==> src/rtl/exc_ctrl.sv <==
// Exception/interrupt sequencer between MEM and CP0: picks the highest-priority
// event and drives a one-cycle CP0 entry followed by a fixed-length pipeline flush.
//
// state | meaning
// IDLE  | watching the MEM stage for exceptions and interrupts
// ENTRY | one cycle presenting the latched event to CP0, flush starts
// FLUSH | flush held until the down-counter reaches zero
module exc_ctrl #(
  parameter logic [31:0] EXC_VECTOR   = 32'h0000_0020,
  parameter int          FLUSH_CYCLES = 2
) (
  input  logic        clk,
  input  logic        rst,
  input  logic        mem_valid_i,
  input  logic [31:0] mem_pc_i,
  input  logic        mem_in_delayslot_i,
  input  logic        mem_syscall_i,
  input  logic        mem_ri_i,
  input  logic        mem_trap_i,
  input  logic        mem_ov_i,
  input  logic        mem_eret_i,
  input  logic [31:0] cp0_status_i,
  input  logic [31:0] cp0_cause_i,
  input  logic [31:0] cp0_epc_i,
  input  logic        wb_cp0_we_i,
  input  logic [4:0]  wb_cp0_waddr_i,
  input  logic [31:0] wb_cp0_wdata_i,
  output logic [31:0] excepttype_o,
  output logic [31:0] current_inst_addr_o,
  output logic        is_in_delayslot_o,
  output logic        flush_o,
  output logic [31:0] new_pc_o,
  output logic        busy_o
);

  typedef enum logic [1:0] {IDLE, ENTRY, FLUSH} state_t;

  // ENTRY already accounts for one flush cycle and the counter is zero-terminated.
  localparam logic [3:0] CNT_LOAD = (FLUSH_CYCLES > 1) ? 4'(FLUSH_CYCLES - 2) : 4'd0;

  state_t      state_q, state_d;
  logic [3:0]  cnt_q;
  logic [31:0] code_q, pc_q, target_q;
  logic        ds_q;

  logic [31:0] status_eff, cause_eff, epc_eff;
  logic        int_pend;
  logic [31:0] det_code;

  always_comb begin
    status_eff = cp0_status_i;
    cause_eff  = cp0_cause_i;
    epc_eff    = cp0_epc_i;
    if (wb_cp0_we_i) begin
      if (wb_cp0_waddr_i == 5'd12) status_eff = wb_cp0_wdata_i;
      if (wb_cp0_waddr_i == 5'd13) cause_eff[9:8] = wb_cp0_wdata_i[9:8];
      if (wb_cp0_waddr_i == 5'd14) epc_eff = wb_cp0_wdata_i;
    end
  end

  assign int_pend = status_eff[0] & ~status_eff[1] & (|(cause_eff[15:8] & status_eff[15:8]));

  always_comb begin
    det_code = 32'h0;
    if (mem_valid_i) begin
      if      (int_pend)      det_code = 32'h1;
      else if (mem_syscall_i) det_code = 32'h8;
      else if (mem_ri_i)      det_code = 32'ha;
      else if (mem_trap_i)    det_code = 32'hd;
      else if (mem_ov_i)      det_code = 32'hc;
      else if (mem_eret_i)    det_code = 32'he;
    end
  end

  always_ff @(posedge clk or negedge rst) begin
    if (!rst) begin
      state_q  <= IDLE;
      cnt_q    <= 4'd0;
      code_q   <= 32'h0;
      pc_q     <= 32'h0;
      ds_q     <= 1'b0;
      target_q <= 32'h0;
    end else begin
      state_q <= state_d;
      case (state_q)
        IDLE: begin
          if (det_code != 32'h0) begin
            code_q   <= det_code;
            pc_q     <= mem_pc_i;
            ds_q     <= mem_in_delayslot_i;
            target_q <= (det_code == 32'he) ? epc_eff : EXC_VECTOR;
          end
        end
        ENTRY: cnt_q <= CNT_LOAD;
        FLUSH: if (cnt_q != 4'd0) cnt_q <= cnt_q - 4'd1;
        default: cnt_q <= 4'd0;
      endcase
    end
  end

  always_comb begin
    state_d             = state_q;
    excepttype_o        = 32'h0;
    current_inst_addr_o = 32'h0;
    is_in_delayslot_o   = 1'b0;
    flush_o             = 1'b0;
    new_pc_o            = 32'h0;
    busy_o              = 1'b0;
    case (state_q)
      IDLE: begin
        if (det_code != 32'h0) state_d = ENTRY;
      end
      ENTRY: begin
        excepttype_o        = code_q;
        current_inst_addr_o = pc_q;
        is_in_delayslot_o   = ds_q;
        flush_o             = 1'b1;
        new_pc_o            = target_q;
        busy_o              = 1'b1;
        state_d             = (FLUSH_CYCLES > 1) ? FLUSH : IDLE;
      end
      FLUSH: begin
        flush_o  = 1'b1;
        new_pc_o = target_q;
        busy_o   = 1'b1;
        if (cnt_q == 4'd0) state_d = IDLE;
      end
      default: state_d = IDLE;
    endcase
  end

endmodule

==> config.mk <==
export PLATFORM = ihp-sg13g2
export DESIGN_NAME = exc_ctrl
export DESIGN_NICKNAME = d
export VERILOG_FILES = /design/src/rtl/exc_ctrl.sv
export SDC_FILE = /design/constraint.sdc
export NUM_CORES = 1
export LEC_CHECK = 0
export BUFFER_PORTS_ARGS = -buffer_cell sg13g2_buf_2
export CAP_MARGIN = 40
export CORE_ASPECT_RATIO = 0.6
export CORE_MARGIN = 25
export CORE_UTILIZATION = 45
export CTS_BUF_LIST = sg13g2_buf_2
export DETAILED_ROUTE_END_ITERATION = 7
export PLACE_DENSITY = 0.91
export SYNTH_ARGS = -nofsm -noshare
export SYNTH_HDL_FRONTEND = slang
export SYNTH_SLANG_ARGS = --single-unit
==> constraint.sdc <==
create_clock -name clk -period 1.8 [get_ports clk]
set_input_delay 0.54 -clock clk [delete_from_list [all_inputs] [get_ports clk]]
set_output_delay 0.54 -clock clk [all_outputs]
set_load 0.02 [all_outputs]
======== Word-level counts from Yosys, hierarchy flattened ========
Index checks and enable logic that the tools add are counted.
storage, ports and cells
  bits of input ports ..................... 175
  logic and storage cells ................. 54
  bits in writable memories ............... 0
  bits in latches ......................... 0
  flip-flop bits (word level) ............. 103
  memories kept ........................... 0
  bits in read-only memories .............. 0
operators by class
  multiplexer cells ....................... 24
  $lt $le $gt $ge ......................... 0
  multipliers ............................. 0
  $add $sub $neg .......................... 1
  reduce and logical (&&, ||, !) cells .... 9
  div/mod/pow operators ................... 0
  equality and inequality tests ........... 9
  bitwise gates (word level) .............. 5
  shifts and indexed selects .............. 0
operator list
  operator               number
  $mux W32               6
  $eq A32 B4 Y1 const B  1
  $mux W16               2
  $mux W4                8
  $reduce_bool A32 Y1    1
  $eq A5 B4 Y1 const B   3
  $and A8 B8 Y8          1
  $mux W2                4
  $pmux W4 S2            1
  $reduce_or A8 Y1       1
  $ne A2 B2 Y1 const B   3
  $pmux W2 S3            1
  $reduce_and A2 Y1      3
  $logic_not A4 Y1       1
  $reduce_bool A4 Y1     1
  $sub A4 B1 Y4 const B  1
  $and A1 B1 Y1          2
  $eq A2 B1 Y1 const B   1
  $eq A2 B2 Y1 const B   1
  $logic_not A2 Y1       1
  $mux W1                2
  $not A1 Y1             2
  $reduce_or A2 Y1       1

======== Logic depth before layout (Yosys ltp) ========
Gate-level depths: netlist of run 1.
  word-level depth ........................ 11
  depth in mapped cells ................... 11
  gate-level depth less buffers ........... 7

======== Worst setup path after synthesis of run 1 ========
Ideal clock, no wire load.
  kind .................................... input -> register
  start point ............................. input port wb_cp0_waddr_i[4]
  end point ............................... register target_q[10]
  cell stages on the path ................. 10
  data required time ...................... 1672 ps
  path buffers ............................ 4
  setup slack ............................. -50 ps
  data arrival time ....................... 1723 ps
  cell sequence ........................... nand2b_2 -> nor4_2 -> buf_8 -> mux2_2 -> a221oi_1 -> nand3_1 -> buf_8 -> buf_8 -> buf_4 -> o21ai_1
between the ends
  word-level cells in the longest chain between the ends .. 10
RTL lines
  what                                                  line    RTL
  start: declaration                                    26      input logic [4:0] wb_cp0_waddr_i,
  $eq A5 B4 Y1 (on tied branches)                       56, 55
  $mux W2 or $mux W16 (tied branches)                   56, 55
  $mux W2 or $mux W16 (tied branches)                   54      if (wb_cp0_we_i) begin
  $and A8 B8 Y8 or $not A1 Y1 (tied branches)           61      assign int_pend = status_eff[0] & ~status_eff[1] & (|(cause_eff[15:8] & status_eff[15:8]));
  $reduce_or A8 Y1 or $and A1 B1 Y1 (tied branches)     61
  $and A1 B1 Y1                                         61
  $mux W4                                               66      if (int_pend) det_code = 32'h1;
  $mux W4                                               65      if (mem_valid_i) begin
  $eq A32 B4 Y1 or $reduce_bool A32 Y1 (tied branches)  91, 87
  $mux W32 or $reduce_and A2 Y1 (tied branches)         --
  end signal: assignment                                91      target_q <= (det_code == 32'he) ? epc_eff : EXC_VECTOR;
  end: declaration                                      43      logic [31:0] code_q, pc_q, target_q;
Several ways; a longest one is shown, not always the timed one.
A chain may end at the register's enable or synchronous reset.

======== Final worst setup path of run 1 ========
  start point ............................. input port wb_cp0_waddr_i[4]
  end point ............................... register target_q[22]
The elaborated chain is that of the path after synthesis.

==> impl_metrics.env, run 1 <==
export IMPL_synth_area_leader_cell="dfrbpq_1"
export IMPL_rsz0062_at_grt="yes"
export IMPL_cp_common_cell="buf_1"
export IMPL_cts_buffer_depth=2
export IMPL_synth_top_area_frac=0.3991
export IMPL_ys_ff_latch=75
export IMPL_grt_overflow=0
export IMPL_finalCritPeriodShare=0.9720
export IMPL_metal3WireLength_um=12680
export IMPL_fin_crit_ns=1.750
export IMPL_yosysWarnings=1
export IMPL_cts_tree="done"
export IMPL_place_inst=872
export IMPL_cts_hold_buf=0
export IMPL_reg2reg_from="state_q[0]"
export IMPL_numCtsBuffers=17
export IMPL_relSlewSlack=0.9009
export IMPL_taps=0
export IMPL_slew_violations=0
export IMPL_antenna_cells=0
export IMPL_cts_root_buf="buf_2"
export IMPL_worstMarginPinSlew_ns=0.2485
export IMPL_io_buffers=199
export IMPL_vias=5435
export IMPL_worstPathCellList="buf_2 -> nand2b_2 -> buf_1 -> nor3_1 -> buf_1 -> mux2_1 -> a221oi_1 -> buf_2 -> nand3_1 -> buf_1 -> buf_8 -> buf_4 -> o21ai_1"
export IMPL_cp_arrival_ns=1.95
export IMPL_hpwl_um=22760
export IMPL_ff2ff_setup_slack_ns=0.45
export IMPL_cp_slowest_cell="mux2_1"
export IMPL_grt_pass1_vias=5556
export IMPL_path_class="input port to register"
export IMPL_hold_depth=2
export IMPL_antenna_found_initial=0
export IMPL_routed_wl_um=27700
export IMPL_grt_pass1_wl_um=40160
export IMPL_post_route_util=0.6195
export IMPL_viasPerCell=6.012
export IMPL_hold_viol=0
export IMPL_drv_cap=0
export IMPL_wl_metal4_um=582
export IMPL_start_kind="input port"
export IMPL_holdWs_ns=0.3101
export IMPL_hold_class="register to register"
export IMPL_synth_cells=607
export IMPL_ant_nets=0
export IMPL_pre_cts_slack_ns=-0.4531
export IMPL_min_from="code_q[2]"
export IMPL_setup_ws_ns=0.05035
export IMPL_syn_to_final_growth_pct=30.90
export IMPL_yosys_cell_types_count=31
export IMPL_gp_congestion=0.6038
export IMPL_r2r_worst_path_cells=8
export IMPL_drc_errors=0
export IMPL_drive_above_1_share=0.3606
export IMPL_start_util=0.4732
export IMPL_tns_ns=0
export IMPL_wl_metal2_um=14430
export IMPL_run_status="finished with violations"
export IMPL_track_usage=0.09342
export IMPL_hold_end="code_q[2]"
export IMPL_cts_sinks=75
export IMPL_die_w_um=234.7
export IMPL_die_height_um=160.8
export IMPL_cpLargestDelayFamily="buffers and inverters"
export IMPL_ir_worst_vdd_uv=6583
export IMPL_syn_avg_cell_area_um2=15.17
export IMPL_synthTopCellsByCount="dfrbpq_1 (75), and2_1 (74), nand2_1 (71)"
export IMPL_crit_fanout=8
export IMPL_dieArea_um2=37740
export IMPL_path_clk_slew_ns=0.06
export IMPL_coreArea_um2=19460
export IMPL_skew_ns=0.007200
export IMPL_pwr_density_cell_nw_per_um2=406.7
export IMPL_ys_top_cells_by_area="dfrbpq_1 (40%), a22oi_1 (8.0%), mux2_2 (7.6%)"
export IMPL_clock_latency_ns=0.33
export IMPL_ys_flop_type="dfrbpq_1"
export IMPL_drv_fanout=1
export IMPL_synth_most_common_cell="dfrbpq_1"
export IMPL_fmax_ghz=0.5715
export IMPL_wl_per_cell_um=30.64
export IMPL_htree_levels=4
export IMPL_power_mw=4.902
export IMPL_postPlaceCellArea_um2=11470
export IMPL_drt_iter0_drc=458
export IMPL_fin_area_um2=12050
export IMPL_power_leakage_nw=546.3
export IMPL_setup_viol=0
export IMPL_io_pins=274
export IMPL_seq_area_frac_synth=0.3991
export IMPL_violations="max-fanout violations"
export IMPL_layout_cells_non_filler=904
export IMPL_synth_area_um2=9208
export IMPL_row_count=28
export IMPL_grt_max_degree=17
export IMPL_num_nets_final=1076
export IMPL_end_kind="register"
export IMPL_worst_path_buf_inv=7
export IMPL_r2r_end="target_q[12]"
export IMPL_dr_pass1_iters=5
export IMPL_required_ns=2.00
export IMPL_crit_path_max_incr_delay_ns=0.16
[cell type report]
type | count | area (µm²)
Fill cell | 1032 | 7405
Tie cell | 28 | 203.2
Sequential cell | 75 | 3678
Multi-Input combinational cell | 439 | 4549
Inverter | 6 | 32.66
Clock buffer | 17 | 154.2
Clock inverter | 5 | 27.22
Timing Repair Buffer | 334 | 3409
[worst max path at each step]
stage	start	end	slack, ns	depth (start not counted)
final	wb_cp0_waddr_i[4]	target_q[22]	0.05	13
after global routing	state_q[0]	new_pc_o[21]	-0.04	6
after CTS	state_q[0]	new_pc_o[9]	0.01	6
after detailed placement	wb_cp0_waddr_i[4]	pc_q[2]	-0.45	15
after global placement	wb_cp0_waddr_i[4]	target_q[20]	-0.30	12
after floorplan	wb_cp0_waddr_i[4]	pc_q[17]	-0.04	10
[routing by layer]
layer   GRT usage  part of all wire
Metal3     0.1593              0.46
Metal4  0.0001156             0.021
Metal2     0.2203              0.52
Metal5          0           0.00022
[placed cells by master (no fill, tap or decap), types with 2 or more instances in the layout]
master / n
a21o_1: 2
a21oi_1: 5
a221oi_1: 5
a22oi_1: 68
and2_1: 71
and2_2: 3
buf_1: 74
buf_2: 231
buf_4: 17
buf_8: 29
dfrbpq_1: 73
dfrbpq_2: 2
inv_1: 11
mux2_1: 4
mux2_2: 35
nand2_1: 71
nand2_2: 2
nand2b_1: 8
nand3_1: 67
nand3b_1: 2
nand4_1: 33
nor2_1: 10
nor2b_1: 3
nor3_1: 5
nor4_2: 3
o21ai_1: 35
or2_1: 2
tielo: 28
[logic make-up (layout without fill, tap and decap cells)]
| kind of cell | count (synthesis) | in the layout | share of synthesized area |
|---|---|---|---|
| mux | 39 | 39 | 0.08377 |
| simple gates | 285 | 285 | 0.2789 |
| flops | 75 | 75 | 0.3991 |
| compound gates | 115 | 115 | 0.1302 |
| buf+inv | 92 | 362 | 0.1072 |
| other cells | 1 | 28 | 0.0007884 |
[state kept, by name (all words and copies together), names as in the netlist]
name / count
target_q: 32
cnt_q: 4
state_q: 2
ds_q: 1
pc_q: 32
code_q: 4
[worst min-delay path, cell delays in order (launching register included)]
cell,delay [ns]
dfrbpq_1,0.19
a21oi_1,0.05
a221oi_1,0.04
[power breakdown]
| group | internal (mW) | switching (mW) |
|---|---|---|
| Sequential | 2.76 | 0.196 |
| Clock | 0.192 | 0.383 |
| Combinational | 0.632 | 0.736 |
| Total | 3.59 | 1.31 |
[repair_timing]
item / CTS / global route
setup buffers: 4 / 6
pin swaps: 1 / 2
cloned: 0 / 0
setup endpoints to repair: 71 / 113
resized for setup: 9 / 38
(Power assumes the default switching activity.)
==> inputs of run 2 (changes only) <==
==> config.mk (replaced) <==
export PLATFORM = ihp-sg13g2
export DESIGN_NAME = exc_ctrl
export DESIGN_NICKNAME = d
export VERILOG_FILES = /design/src/rtl/exc_ctrl.sv
export SDC_FILE = /design/constraint.sdc
export NUM_CORES = 1
export LEC_CHECK = 0
export BUFFER_PORTS_ARGS = -buffer_cell sg13g2_buf_4
export CAP_MARGIN = 40
export CORE_ASPECT_RATIO = 0.6
export CORE_MARGIN = 25
export CORE_UTILIZATION = 30
export CTS_BUF_LIST = sg13g2_buf_2
export DETAILED_ROUTE_END_ITERATION = 7
export PLACE_DENSITY = 0.66
export SYNTH_ARGS = -nofsm -noshare
export SYNTH_HDL_FRONTEND = slang
export SYNTH_SLANG_ARGS = --single-unit
==> constraint.sdc (replaced) <==
create_clock -name clk -period 2 [get_ports clk]
set_input_delay 0.6 -clock clk [delete_from_list [all_inputs] [get_ports clk]]
set_output_delay 0.6 -clock clk [all_outputs]
set_load 0.02 [all_outputs]
==> impl_metrics.env, run 2 (synthesized netlist as in run 1, its figures left out) <==
export IMPL_finalCritPeriodShare=0.9281
export IMPL_htree_levels=4
export IMPL_start_util=0.3085
export IMPL_syn_to_final_growth_pct=42.56
export IMPL_crit_fanout=5
export IMPL_violations="max-fanout violations"
export IMPL_r2r_worst_path_cells=8
export IMPL_coreArea_um2=29850
export IMPL_intPower_mw=3.377
export IMPL_sw_frac_of_total=0.2624
export IMPL_start_kind="register"
export IMPL_cp_arrival_ns=1.26
export IMPL_antenna_found_initial=0
export IMPL_skew_ns=0.01230
export IMPL_cts_hold_buf=0
export IMPL_cp_depth=7
export IMPL_drc_errors=0
export IMPL_hold_class="register to register"
export IMPL_power_mw=4.580
export IMPL_grt_pass1_wl_um=41900
export IMPL_io_buffers=199
export IMPL_ir_worst_vdd_uv=13910
export IMPL_num_nets_final=1069
export IMPL_hold_depth=2
export IMPL_taps=0
export IMPL_relSlewSlack=0.9112
export IMPL_setup_viol=0
export IMPL_power_switching_mw=1.202
export IMPL_pre_cts_slack_ns=-0.1550
export IMPL_path_clk_slew_ns=0.08
export IMPL_worst_path_buf_inv=4
export IMPL_cts_sinks=75
export IMPL_dr_pass1_iters=5
export IMPL_clock_latency_ns=0.34
export IMPL_fin_crit_ns=1.856
export IMPL_path_class="register to primary output"
export IMPL_layout_cells_non_filler=897
export IMPL_drive_above_1_share=0.3645
export IMPL_run_status="finished with violations"
export IMPL_drv_cap=0
export IMPL_grt_max_degree=17
export IMPL_grt_overflow=0
export IMPL_place_inst=869
export IMPL_power_leakage_nw=1146
export IMPL_setup_ws_ns=0.1438
export IMPL_wl_per_cell_um=31.54
export IMPL_wl_metal4_um=302
export IMPL_drt_iter0_drc=237
export IMPL_ff2ff_setup_slack_ns=0.60
export IMPL_die_height_um=185.7
export IMPL_worstPathCellList="nor2b_2 -> nand2b_2 -> buf_8 -> buf_2 -> buf_2 -> and2_1 -> buf_8"
export IMPL_clockPowerShare=0.118
export IMPL_dieArea_um2=51290
export IMPL_gp_congestion=0.5726
export IMPL_seqPwrFrac=0.580
export IMPL_holdWs_ns=0.3041
export IMPL_row_count=35
export IMPL_fmax_ghz=0.5387
export IMPL_wl_metal2_um=13900
export IMPL_cpLargestDelayFamily="simple AND/OR/NAND/NOR gates"
export IMPL_fin_area_um2=13130
export IMPL_numCtsBuffers=17
export IMPL_vias=5173
export IMPL_cts_buffer_depth=2
export IMPL_p_comb_frac=0.302
export IMPL_largestRegisters="pc_q x32, target_q x32"
export IMPL_io_pins=274
export IMPL_required_ns=1.40
export IMPL_antenna_cells=0
export IMPL_cts_tree="done"
export IMPL_metal3WireLength_um=14080
export IMPL_final_cell_mix="buf_4 (204), and2_1 (74), dfrbpq_1 (73)"
export IMPL_hold_viol=0
export IMPL_postPlaceCellArea_um2=12820
export IMPL_rsz0062_at_grt="yes"
export IMPL_die_w_um=276.2
export IMPL_track_usage=0.07193
export IMPL_end_kind="primary output"
export IMPL_cp_slowest_cell="dfrbpq_2"
export IMPL_ant_nets=0
export IMPL_hpwl_um=24000
export IMPL_pwr_density_cell_nw_per_um2=348.9
export IMPL_crit_path_max_incr_delay_ns=0.21
export IMPL_final_common_cell="buf_4"
export IMPL_cts_root_buf="buf_2"
export IMPL_slew_violations=0
export IMPL_viasPerCell=5.767
export IMPL_grt_pass1_vias=5803
export IMPL_worstMarginPinSlew_ns=0.2226
export IMPL_drv_fanout=1
export IMPL_routed_wl_um=28290
[run 2: cell count changes in the layout (fill, tap and decap cells not counted)]
cell	before	now
and2_1	71	74
nand2b_1	8	7
buf_8	29	31
buf_16	0	2
buf_1	74	64
and2_2	3	0
nand2b_2	1	2
buf_4	17	204
buf_2	231	43
[run 2: metrics by stage]
stage                     utilization  TNS, ns
after global placement         0.4295   -7.035
final                          0.4398        0
after CTS                      0.4378        0
after global routing           0.4398  -0.1869
after floorplan                     -        0
after detailed placement       0.4295   -7.753
[run 2: what timing repair did]
| item | in CTS | in global routing |
|---|---|---|
| cloned | 0 | 0 |
| pin swaps | 0 | 0 |
| setup endpoints to repair | 49 | 42 |
| resized for setup | 3 | 13 |
| hold endpoints to repair | 0 | 0 |
| setup buffers | 6 | 0 |
[run 2: path summary, 6_finish.rpt]
check                            from            to
max                        state_q[0]  new_pc_o[15]
min                         code_q[2]     code_q[2]
max reg2reg                state_q[0]      pc_q[30]
min reg2reg                 code_q[2]     code_q[2]
max in group asynchronous         rst       pc_q[5]
min in group asynchronous         rst      pc_q[12]
[run 2: power by group through the flow]
stage | Sequential, mW | Clock [mW] | Combinational [mW]
after floorplan | 2.62 | 0 | 0.729
after global placement | 2.70 | 0 | 1.32
after detailed placement | 2.69 | 0 | 1.34
after CTS | 2.66 | 0.558 | 1.38
after global routing | 2.68 | 0.619 | 1.52
final | 2.66 | 0.541 | 1.38
[run 2: metal layers]
| metal | part of all wire | vias up | track usage |
|---|---|---|---|
| Metal1 | - | 2750 | - |
| Metal3 | 0.50 | 61 | 0.1326 |
| Metal2 | 0.49 | 2360 | 0.1560 |
| Metal5 | 0.00035 | - | 0 |
| Metal4 | 0.011 | 2 | 0.001370 |
[run 2: layout make-up]
type / instances / area [µm²]
clock inverter: 5 / 27.22
tie: 28 / 203.2
fill: 1830 / 16720
sequential: 75 / 3678
inverter: 6 / 32.66
clock buffer: 17 / 154.2
timing repair buffer: 327 / 4483
multi-input combinational: 439 / 4549
[run 2: tightest hold or removal path: cells and delay by family, from the launching register on]
kind | cells | cell delay [ns]
compound gates | 2 | 0.09
flops | 1 | 0.20
==> inputs of run 3 (changes only) <==
--- a/config.mk
+++ b/config.mk
@@ -12,7 +12,7 @@
 export CORE_UTILIZATION = 30
 export CTS_BUF_LIST = sg13g2_buf_2
 export DETAILED_ROUTE_END_ITERATION = 7
-export PLACE_DENSITY = 0.66
+export PLACE_DENSITY = 0.68
 export SYNTH_ARGS = -nofsm -noshare
 export SYNTH_HDL_FRONTEND = slang
 export SYNTH_SLANG_ARGS = --single-unit
==> constraint.sdc (replaced) <==
create_clock -name clk -period 1.65 [get_ports clk]
set_input_delay 0.495 -clock clk [delete_from_list [all_inputs] [get_ports clk]]
set_output_delay 0.495 -clock clk [all_outputs]
set_load 0.02 [all_outputs]
==> impl_metrics.env, run 3 (synthesized netlist as in run 1, its figures left out) <==
export IMPL_hpwl_um=23840
export IMPL_ff2ff_setup_slack_ns=-0.05
export IMPL_clockPowerShare=0.097
export IMPL_path_class="input port to register"
export IMPL_syn_to_final_growth_pct=70.82
export IMPL_drive_above_1_share=0.4217
export IMPL_antenna_cells=0
export IMPL_taps=0
export IMPL_post_route_util=0.5270
export IMPL_cts_sinks=75
export IMPL_row_count=35
export IMPL_drc_errors=0
export IMPL_intPower_mw=4.990
export IMPL_violations="max-fanout violations, negative setup slack"
export IMPL_cts_hold_buf=0
export IMPL_routed_wl_um=30260
export IMPL_holdWs_ns=0.3022
export IMPL_seqPwrFrac=0.488
export IMPL_crit_path_max_incr_delay_ns=0.17
export IMPL_p_comb_frac=0.415
export IMPL_power_leakage_nw=1061
export IMPL_antenna_found_initial=0
export IMPL_start_kind="input port"
export IMPL_cp_slowest_cell="nor4_2"
export IMPL_wl_metal4_um=611
export IMPL_setup_viol=108
export IMPL_coreArea_um2=29850
export IMPL_cp_common_cell="buf_8"
export IMPL_power_mw=6.691
export IMPL_required_ns=1.85
export IMPL_io_pins=274
export IMPL_io_buffers=199
export IMPL_setup_ws_ns=-0.1556
export IMPL_die_w_um=276.2
export IMPL_htree_levels=4
export IMPL_cp_arrival_ns=2.00
export IMPL_pwr_density_cell_nw_per_um2=425.4
export IMPL_slew_violations=0
export IMPL_viasPerCell=5.793
export IMPL_sw_frac_of_total=0.2541
export IMPL_ir_worst_vdd_uv=15800
export IMPL_end_kind="register"
export IMPL_worstMarginPinSlew_ns=0.2406
export IMPL_power_switching_mw=1.700
export IMPL_worstPathCellList="buf_8 -> nand2b_2 -> nor4_2 -> buf_4 -> buf_1 -> mux2_2 -> a221oi_1 -> nand3_1 -> buf_8 -> buf_8 -> buf_4 -> o21ai_1"
export IMPL_rsz0062_at_grt="yes"
export IMPL_cpLargestDelayFamily="buffers and inverters"
export IMPL_drv_cap=0
export IMPL_start_util=0.3085
export IMPL_gp_congestion=0.5790
export IMPL_grt_max_degree=17
export IMPL_vias=5550
export IMPL_ant_nets=0
export IMPL_cts_tree="done"
export IMPL_relSlewSlack=0.9040
export IMPL_dieArea_um2=51290
export IMPL_grt_pass1_wl_um=43800
export IMPL_wl_per_cell_um=31.59
export IMPL_metal3WireLength_um=14120
export IMPL_skew_ns=0.01243
export IMPL_fillerInstances=1658
export IMPL_hold_class="register to register"
export IMPL_finalCritPeriodShare=1.094
export IMPL_final_common_cell="buf_4"
export IMPL_crit_fanout=7
export IMPL_drv_fanout=1
export IMPL_worst_path_buf_inv=6
export IMPL_cts_buffer_depth=2
export IMPL_numCtsBuffers=17
export IMPL_drt_iter0_drc=335
export IMPL_fmax_ghz=0.5538
export IMPL_grt_overflow=0
export IMPL_place_inst=894
export IMPL_layout_cells_non_filler=958
export IMPL_path_clk_slew_ns=0.07
export IMPL_run_status="finished with violations"
export IMPL_largestRegisters="pc_q x32, target_q x32"
export IMPL_final_cell_mix="buf_4 (135), buf_8 (123), buf_1 (86)"
export IMPL_clock_latency_ns=0.34
export IMPL_num_nets_final=1130
export IMPL_hold_viol=0
export IMPL_grt_pass1_vias=5986
export IMPL_wl_metal2_um=15530
export IMPL_cts_root_buf="buf_2"
export IMPL_die_height_um=185.7
export IMPL_tns_ns=-9.435
export IMPL_track_usage=0.07567
export IMPL_dr_pass1_iters=6
export IMPL_fin_crit_ns=1.806
[run 3: cell count changes in the layout (fill, tap and decap cells not counted), sizes merged]
cell  delta
buf     +61
[run 3: path summary, 6_finish.rpt]
| kind | start | end | depth (start not counted) |
|---|---|---|---|
| max in group asynchronous | rst | pc_q[1] | 3 |
| min reg2reg | code_q[2] | code_q[2] | 2 |
| min | code_q[2] | code_q[2] | 2 |
| max | wb_cp0_waddr_i[4] | target_q[15] | 12 |
| min in group asynchronous | rst | target_q[20] | 1 |
| max reg2reg | state_q[0] | state_q[1] | 20 |
[run 3: per-layer routing]
metal | track usage | part of all wire
Metal2 | 0.1730 | 0.51
Metal3 | 0.1337 | 0.47
Metal4 | 0.00008565 | 0.020
Metal5 | 0 | 0
[run 3: power groups by stage]
stage / Clock, mW / Combinational [mW] / Sequential, mW
after floorplan: 0 / 0.893 / 3.18
after global placement: 0 / 1.65 / 3.27
after detailed placement: 0 / 1.68 / 3.27
after CTS: 0.670 / 2.30 / 3.24
after global routing: 0.744 / 2.96 / 3.30
final: 0.647 / 2.78 / 3.26
[run 3: layout make-up]
class                   instances  area [µm²]  area share
clock buffers                  17       154.2    0.009805
multi-input cells             439        4661      0.2963
repair buffers                388        6973      0.4433
flip-flops and latches         75        3678      0.2338
tie cells                      28       203.2     0.01292
clock inverters                 5       27.22    0.001730
inverters                       6       32.66    0.002076
[run 3: worst register-to-register path, delay by kind of cell, from the launching register on]
family	cells	stage delay (ns)
buffers and inverters	17	1.15
flip-flops	1	0.21
AND/OR/NAND/NOR	2	0.18
AO/OA/AOI/OAI	1	0.06
[run 3: per-stage QoR]
step	setup WS (ns)	cell area, µm²
2_1_floorplan	-0.1412	9466
3_3_place_gp	-0.4290	13000
3_5_place_dp	-0.4882	13000
4_1_cts	-0.08565	14820
5_1_grt	-0.2252	15730
6_report	-0.1556	15730
[run 3: timing repair]
action / CTS / global route
pin swaps: 66 / 38
resized for setup: 149 / 96
setup buffers: 40 / 13
setup endpoints to repair: 138 / 142
